[src/rtl/polaris_cpu.sv]
// polaris_cpu: multi-cycle RV64I subset core (LUI/AUIPC/OP-IMM/OP/JALR).
// Define POLARIS_RV64W_EN to add OP-IMM-32 (ADDIW/SLLIW/SRLIW/SRAIW).
module polaris_cpu (
   input  logic        clk_i,
   input  logic        reset_i,
   input  logic        iack_i,
   input  logic [31:0] idat_i,
   output logic [63:0] iadr_o,
   output logic [1:0]  isiz_o,
   output logic        jammed_o
);

   typedef enum logic [2:0] {
      S_IDLE, S_FETCH, S_XT0, S_XT1, S_XT2, S_XT3, S_JAM
   } state_e;

   typedef enum logic [3:0] {
      A_ADD, A_SUB, A_SLL, A_SLT, A_SLTU,
      A_XOR, A_SRL, A_SRA, A_OR, A_AND
   } aluop_e;

   localparam logic [63:0] RESET_PC = 64'hFFFF_FFFF_FFFF_FF00;
   localparam logic [6:0]  OP_LUI   = 7'b0110111;
   localparam logic [6:0]  OP_AUIPC = 7'b0010111;
   localparam logic [6:0]  OP_IMM   = 7'b0010011;
   localparam logic [6:0]  OP_OP    = 7'b0110011;
   localparam logic [6:0]  OP_JALR  = 7'b1100111;
   localparam logic [6:0]  OP_IMM32 = 7'b0011011;

   state_e      state_q, state_d;
   logic [63:0] pc_q, pc_d;
   logic [63:0] ia_q, ia_d;
   logic [31:0] ir_q, ir_d;
   logic [63:0] a_q, a_d;
   logic [63:0] b_q, b_d;
   logic [63:0] r_q, r_d;

   logic [63:0] rf_q [0:31];
   logic        rf_we;
   logic [63:0] rf_wd;

   logic [6:0]  opc;
   logic [4:0]  rd, rs1, rs2;
   logic [2:0]  f3;
   logic [6:0]  f7;
   logic [63:0] imm_i, imm_u;
   logic [63:0] rs1_val, rs2_val;

   assign opc = ir_q[6:0];
   assign rd  = ir_q[11:7];
   assign f3  = ir_q[14:12];
   assign rs1 = ir_q[19:15];
   assign rs2 = ir_q[24:20];
   assign f7  = ir_q[31:25];

   assign imm_i = {{52{ir_q[31]}}, ir_q[31:20]};
   assign imm_u = {{32{ir_q[31]}}, ir_q[31:12], 12'b0};

   assign rs1_val = (rs1 == 5'd0) ? 64'd0 : rf_q[rs1];
   assign rs2_val = (rs2 == 5'd0) ? 64'd0 : rf_q[rs2];

   logic is_lui, is_auipc, is_opimm, is_op, is_jalr, is_w;
   logic opimm_ok, op_ok, w_ok, legal;

   assign is_lui   = (opc == OP_LUI);
   assign is_auipc = (opc == OP_AUIPC);
   assign is_opimm = (opc == OP_IMM);
   assign is_op    = (opc == OP_OP);
   assign is_jalr  = (opc == OP_JALR);

`ifdef POLARIS_RV64W_EN
   assign is_w = (opc == OP_IMM32);
`else
   assign is_w = 1'b0;
`endif

   // Shift immediates carry funct6 (64-bit) or funct7 (W-form) above shamt
   assign opimm_ok =
      (f3 == 3'b001) ? (f7[6:1] == 6'b000000) :
      (f3 == 3'b101) ? (f7[6:1] == 6'b000000 ||
                        f7[6:1] == 6'b010000) :
      1'b1;

   assign op_ok =
      (f7 == 7'b0000000) ||
      (f7 == 7'b0100000 && (f3 == 3'b000 || f3 == 3'b101));

   assign w_ok =
      (f3 == 3'b000) ||
      (f3 == 3'b001 && f7 == 7'b0000000) ||
      (f3 == 3'b101 && (f7 == 7'b0000000 ||
                        f7 == 7'b0100000));

   always_comb begin
      legal = 1'b0;
      unique case (1'b1)
         is_lui, is_auipc: legal = 1'b1;
         is_opimm:         legal = opimm_ok;
         is_op:            legal = op_ok;
         is_jalr:          legal = (f3 == 3'b000);
         is_w:             legal = w_ok;
         default:          legal = 1'b0;
      endcase
   end

   aluop_e aluop;

   always_comb begin
      aluop = A_ADD;
      if (is_op || is_opimm || is_w) begin
         unique case (f3)
            3'b000: aluop = (is_op && ir_q[30]) ? A_SUB : A_ADD;
            3'b001: aluop = A_SLL;
            3'b010: aluop = A_SLT;
            3'b011: aluop = A_SLTU;
            3'b100: aluop = A_XOR;
            3'b101: aluop = ir_q[30] ? A_SRA : A_SRL;
            3'b110: aluop = A_OR;
            3'b111: aluop = A_AND;
            default: aluop = A_ADD;
         endcase
      end
   end

   logic        sub_en;
   logic [63:0] b_eff;
   logic [64:0] sum;
   logic        alu_c, alu_v, alu_z;
   logic [5:0]  shamt;
   logic [63:0] res64, alu_res;

   assign sub_en = (aluop == A_SUB) || (aluop == A_SLT) ||
                   (aluop == A_SLTU);
   assign b_eff  = sub_en ? ~b_q : b_q;
   assign sum    = {1'b0, a_q} + {1'b0, b_eff} + {64'd0, sub_en};
   assign alu_c  = sum[64];
   assign alu_v  = (a_q[63] == b_eff[63]) && (sum[63] != a_q[63]);
   assign alu_z  = (sum[63:0] == 64'd0);
   assign shamt  = b_q[5:0];

   // Equal operands give z=1, which also forces both compares to 0
   always_comb begin
      res64 = sum[63:0];
      unique case (aluop)
         A_ADD, A_SUB: res64 = sum[63:0];
         A_SLL:  res64 = a_q << shamt;
         A_SLT:  res64 = {63'd0, (sum[63] ^ alu_v) & ~alu_z};
         A_SLTU: res64 = {63'd0, ~alu_c & ~alu_z};
         A_XOR:  res64 = a_q ^ b_q;
         A_SRL:  res64 = a_q >> shamt;
         A_SRA:  res64 = $signed(a_q) >>> shamt;
         A_OR:   res64 = a_q | b_q;
         A_AND:  res64 = a_q & b_q;
         default: res64 = sum[63:0];
      endcase
   end

`ifdef POLARIS_RV64W_EN
   logic [31:0] w32;

   always_comb begin
      w32 = sum[31:0];
      case (aluop)
         A_SLL:   w32 = a_q[31:0] << b_q[4:0];
         A_SRL:   w32 = a_q[31:0] >> b_q[4:0];
         A_SRA:   w32 = $signed(a_q[31:0]) >>> b_q[4:0];
         default: w32 = sum[31:0];
      endcase
   end

   assign alu_res = is_w ? {{32{w32[31]}}, w32} : res64;
`else
   assign alu_res = res64;
`endif

   always_comb begin
      state_d = state_q;
      pc_d    = pc_q;
      ia_d    = ia_q;
      ir_d    = ir_q;
      a_d     = a_q;
      b_d     = b_q;
      r_d     = r_q;
      rf_we   = 1'b0;
      rf_wd   = 64'd0;
      unique case (state_q)
         S_IDLE: state_d = S_FETCH;
         S_FETCH: begin
            if (iack_i) begin
               ir_d    = idat_i;
               ia_d    = pc_q;
               pc_d    = pc_q + 64'd4;
               state_d = S_XT0;
            end
         end
         S_XT0: begin
            a_d     = rs1_val;
            state_d = legal ? S_XT1 : S_JAM;
         end
         S_XT1: begin
            b_d = is_op ? rs2_val : imm_i;
            if (is_lui || is_auipc) begin
               rf_we   = 1'b1;
               rf_wd   = is_lui ? imm_u : ia_q + imm_u;
               state_d = S_FETCH;
            end else begin
               state_d = S_XT2;
            end
         end
         S_XT2: begin
            r_d = alu_res;
            if (is_op || is_jalr) begin
               state_d = S_XT3;
            end else begin
               rf_we   = 1'b1;
               rf_wd   = alu_res;
               state_d = S_FETCH;
            end
         end
         S_XT3: begin
            rf_we   = 1'b1;
            rf_wd   = is_jalr ? pc_q : r_q;
            state_d = S_FETCH;
            if (is_jalr) begin
               pc_d = {r_q[63:1], 1'b0};
            end
         end
         S_JAM:   state_d = S_JAM;
         default: state_d = S_IDLE;
      endcase
   end

   always_ff @(posedge clk_i or negedge reset_i) begin
      if (!reset_i) begin
         state_q <= S_IDLE;
         pc_q    <= RESET_PC;
         ia_q    <= 64'd0;
         ir_q    <= 32'd0;
         a_q     <= 64'd0;
         b_q     <= 64'd0;
         r_q     <= 64'd0;
      end else begin
         state_q <= state_d;
         pc_q    <= pc_d;
         ia_q    <= ia_d;
         ir_q    <= ir_d;
         a_q     <= a_d;
         b_q     <= b_d;
         r_q     <= r_d;
      end
   end

   // Register file holds its contents across reset
   always_ff @(posedge clk_i) begin
      if (rf_we && rd != 5'd0) begin
         rf_q[rd] <= rf_wd;
      end
   end

   always_comb begin
      iadr_o   = 64'd0;
      isiz_o   = 2'b00;
      jammed_o = (state_q == S_JAM);
      if (state_q == S_FETCH) begin
         iadr_o = pc_q;
         isiz_o = 2'b10;
      end
   end

endmodule

[config.mk]
export PLATFORM = asap7
export DESIGN_NAME = polaris_cpu
export DESIGN_NICKNAME = d
export VERILOG_FILES = /design/src/rtl/polaris_cpu.sv
export SDC_FILE = /design/constraint.sdc
export NUM_CORES = 2
export LEC_CHECK = 0
export BUFFER_PORTS_ARGS = -buffer_cell BUFx2_ASAP7_75t_R
export CORE_UTILIZATION = 55
export CORNER = BC
export DETAILED_ROUTE_END_ITERATION = 10
export PLACE_DENSITY_LB_ADDON = 0.05
export REMOVE_ABC_BUFFERS = 1
export SETUP_SLACK_MARGIN = 5.0
export SLEW_MARGIN = 20
export SYNTH_ARGS = -nofsm -noshare
export SYNTH_HDL_FRONTEND = slang
export SYNTH_SLANG_ARGS = --single-unit
[constraint.sdc]
# times in ps, capacitances in fF
create_clock -name clk_i -period 488 [get_ports clk_i]
set_input_delay 48.8 -clock clk_i [delete_from_list [all_inputs] [get_ports clk_i]]
set_output_delay 48.8 -clock clk_i [all_outputs]
set_load 2 [all_outputs]
==> impl_results.md <==
* Clk buf depth at 4
* Startpoint types: flop
* IO Port Bufs at just under 100
* Clock sink count at approximately 2.3k
* Reg clk slew, reported paths at between 10 and 15 ps
* Area grow syn2layout at 6.004%
* First-pass GRT wire length at between 100000 and 150000 um
* Leak pwr at 1.756 uW
* CTS tree: built
* Final setup viols at about 1.4k
* Rel. slew slack at 0.09641
* Remaining DRCs at 0
* WP buf/inv at 7
* Antenna cells at 0
* DIE AREA at approximately 4600 um2
* Post-place setup slack at -30.31 ps
* Slowest cell delay on critical path at approximately 44 ps
* Status: complete, but fails checks
* Worst skew pair latency at 106 ps
* Commonest cells after routing, fill and taps aside: 3447 x NAND2x1, 2304 x OA21x2, 2179 x OA211x2, 1984 x DFFHQNx1, 1630 x AO21x1
* CTS H-tree lvls at 4
* Final Max Slew Viols at 0
* Synthesis-stage register bit count at 2337
* Fin crit period at approximately 530 ps
* Worst setup EP type: flop
* Asr flop ratio synth at 0.1510
* Root buffer cell: BUFx16f
* Crit path DAT at 614 ps
* Chip height at about 68 um
* Final worst-path cycle share at 1.087
* Seq/Total Area, Yosys at 0.2985
* Average size of a mapped cell at roughly 0.12 um2
* Total CTS buffers at ~140
* All-Layer GR Usage at 0.2056
* Drt pass-1 iters at 6
* Slew of the pin with the lowest slew margin at about 290 ps
* Mapped Area at between 2000 and 2500 um2
* CP top delay family: compound AO/OA/AOI/OAI gates
* Final Skew at between 15 and 20 ps
* Final critical-path setup slack at -42.40 ps
* Worst vdd ir at 10140 uV
* RSZ-0062 raised after global routing: true
* Commonest non-fill, non-tap cell in the layout: NAND2x1
* Fmax at 1.885 GHz
* Largest net degree at the start of global routing at 132
* Max-cap viol count at 0
* P per Cell Area at between 20000 and 30000 nW/um2
* Crit path max fanout at 9
* Synth unique cells at 50
* Hpwl dp at 58350 um
* Cells after Synth at 20.24k
* ANT nets after route at 0
* GRT overflow at 0
* Vias in the first global route at approximately 160k
* # IOs at around 100
* Final hold vios at 0
* Min-delay worst type: in2reg
* Failing checks: negative setup slack
* Synth Flop Type: DFFHQNx1
* GPL Wtd Cong at about 0.72
* Worst Path Required at ~570 ps
* Total routed wirelength at roughly 84000 um
* Rows at between 200 and 250
* Critical Setup Path Class: reg2reg
* Die X at 67.87 um
* Layout cell share with drive strength beyond 1 at 0.3976
* 1st-iter DRT viols at around 5.3k
* Slowest-stage cell, CP: DFFASRHQNx1
* Starting density of the core at 0.5526
* Average wire per standard cell at 3.944 um
* Fin nets at 20.38k
* Critical path, cell by cell: INVx1, OR5x1, BUFx3, OR3x2, AO21x1, AND2x2, FAx1, INVx1, AND3x1, OA211x2, AOI211x1, AO31x2, OA211x2, BUFx3, OA22x2, AO31x2, OAI21x1, XNOR2x2, AOI221x1, BUFx6f, BUFx12f, BUFx3, AOI21x1
* Core footprint at about 4300 um2
* Vias per inst at 9.541
* Most frequent CP cell: BUFx3
* Total Power at 65990 uW
* YS warnings at 2
* Via count at about 200k
[state kept, by name (all words and copies together), names as in the netlist]
name and cells:
ia_q 63, a_q 64, rf_q 1984, r_q 64, state_q 3, b_q 64
ir_q 32, pc_q 63
[kinds of logic (layout without fill, tap and decap cells)]
| kind of cell | count (synthesis) | after routing | share of synthesized area |
|---|---|---|---|
| buffers and inverters | 3344 | 3206 | 0.08731 |
| and+or+nand+nor | 6764 | 6764 | 0.2512 |
| DFF | 2337 | 2337 | 0.2985 |
| other | 2 | 355 | 0.00003666 |
| adders and majority gates | 27 | 27 | 0.001576 |
| AOI/OAI and AO/OA | 7444 | 7444 | 0.3399 |
| xor gates and xnor gates | 320 | 320 | 0.02151 |
[layer usage]
| layer | track usage | share of wire | wire length [um] | vias up |
|---|---|---|---|---|
| M2 | 0.4604 | 0.32 | 27110 | 112900 |
| M7 | 0.0009614 | 0.0010 | 86 | - |
| M1 | - | - | - | 69920 |
| M5 | 0.05507 | 0.044 | 3700 | 93 |
| M6 | 0.002797 | 0.0022 | 188 | 28 |
| M3 | 0.4062 | 0.47 | 38880 | 17600 |
| M4 | 0.08345 | 0.16 | 13590 | 1618 |
[tightest hold or removal path, cell delays in order]
cell and delay, ps:
BUFx2 11, BUFx2 12, BUFx2 12, AND3x1 10, BUFx2 12, AO21x1 12
BUFx2 13
[cells in the mapped netlist, types with 104 or more instances]
| cell type | n | share of area |
|---|---|---|
| NAND2x1 | 3471 | 0.13 |
| OA21x2 | 2304 | 0.099 |
| OA211x2 | 2179 | 0.11 |
| BUFx2 | 2088 | 0.064 |
| DFFHQNx1 | 1984 | 0.24 |
| AO21x1 | 1639 | 0.060 |
| INVx1 | 1233 | 0.023 |
| OR3x1 | 1042 | 0.038 |
| AND2x2 | 790 | 0.029 |
| NOR2x1 | 502 | 0.018 |
| AND3x1 | 382 | 0.014 |
| AOI21x1 | 361 | 0.018 |
| DFFASRHQNx1 | 353 | 0.056 |
| OR2x2 | 280 | 0.010 |
| XNOR2x2 | 256 | 0.017 |
| OAI21x1 | 249 | 0.012 |
| OAI22x1 | 192 | 0.012 |
| AO22x1 | 104 | 0.0057 |
[per-stage QoR]
| stage | util | instance area (um2) | hold slack [ps] | instances | TNS [ps] |
|---|---|---|---|---|---|
| global route | 0.5857 | 2530 | 12.74 | 21180 | -38067 |
| global placement | 0.5610 | 2423 | 39.37 | 20710 | -17962 |
| finish | 0.5857 | 2530 | 23.76 | 21180 | -28255 |
| detailed placement | 0.5611 | 2423 | 39.60 | 20710 | -17026 |
| floorplan | - | 2247 | 23.01 | 18480 | -6270380 |
| CTS | 0.5835 | 2520 | 0.01026 | 21150 | -20877 |
[path summary, 6_finish.rpt]
path | startpoint | to | slack [ps] | cells past startpoint
max | ir_q[2]$_DFFE_PN0P_ | rf_q[20][44]$_DFFE_PP_ | -42 | 23
min | idat_i[20] | ir_q[20]$_DFFE_PN0P_ | 24 | 7
max reg2reg | ir_q[2]$_DFFE_PN0P_ | rf_q[20][44]$_DFFE_PP_ | -42 | 23
min reg2reg | ia_q[8]$_DFFE_PN0P_ | ia_q[8]$_DFFE_PN0P_ | 40 | 1
max in group asynchronous | reset_i | pc_q[49]$_DFFE_PN1P_ | 336 | 6
min in group asynchronous | reset_i | ir_q[7]$_DFFE_PN0P_ | 24 | 5
[cell type report]
class / instances / area, um2
Sequential cell: 2337 / 712.4
Timing Repair Buffer: 1726 / 179.0
Clock buffer: 215 / 73.53
Fill cell: 24130 / 1789
Multi-Input combinational cell: 14560 / 1469
Clock inverter: 32 / 4.636
Tie cell: 355 / 15.53
Tap cell: 731 / 21.32
Inverter: 1233 / 54.35
[what timing repair did]
| action | 4_1_cts | 5_1_grt |
|---|---|---|
| hold buffers | 148 | 0 |
| hold endpoints to repair | 158 | 0 |
| pin swaps | 71 | 33 |
| setup endpoints to repair | 1463 | 1650 |
| setup buffers | 22 | 15 |
| resized for setup | 90 | 73 |
| gates cloned | 17 | 11 |
[where the power goes]
group          switching [uW]  total, uW  leakage, uW  internal, uW
Combinational           20900      42800         1.37         21800
Clock                    2880       7390       0.0776          4510
Sequential               3410      15800        0.312         12400
(Power assumes the default switching activity.)
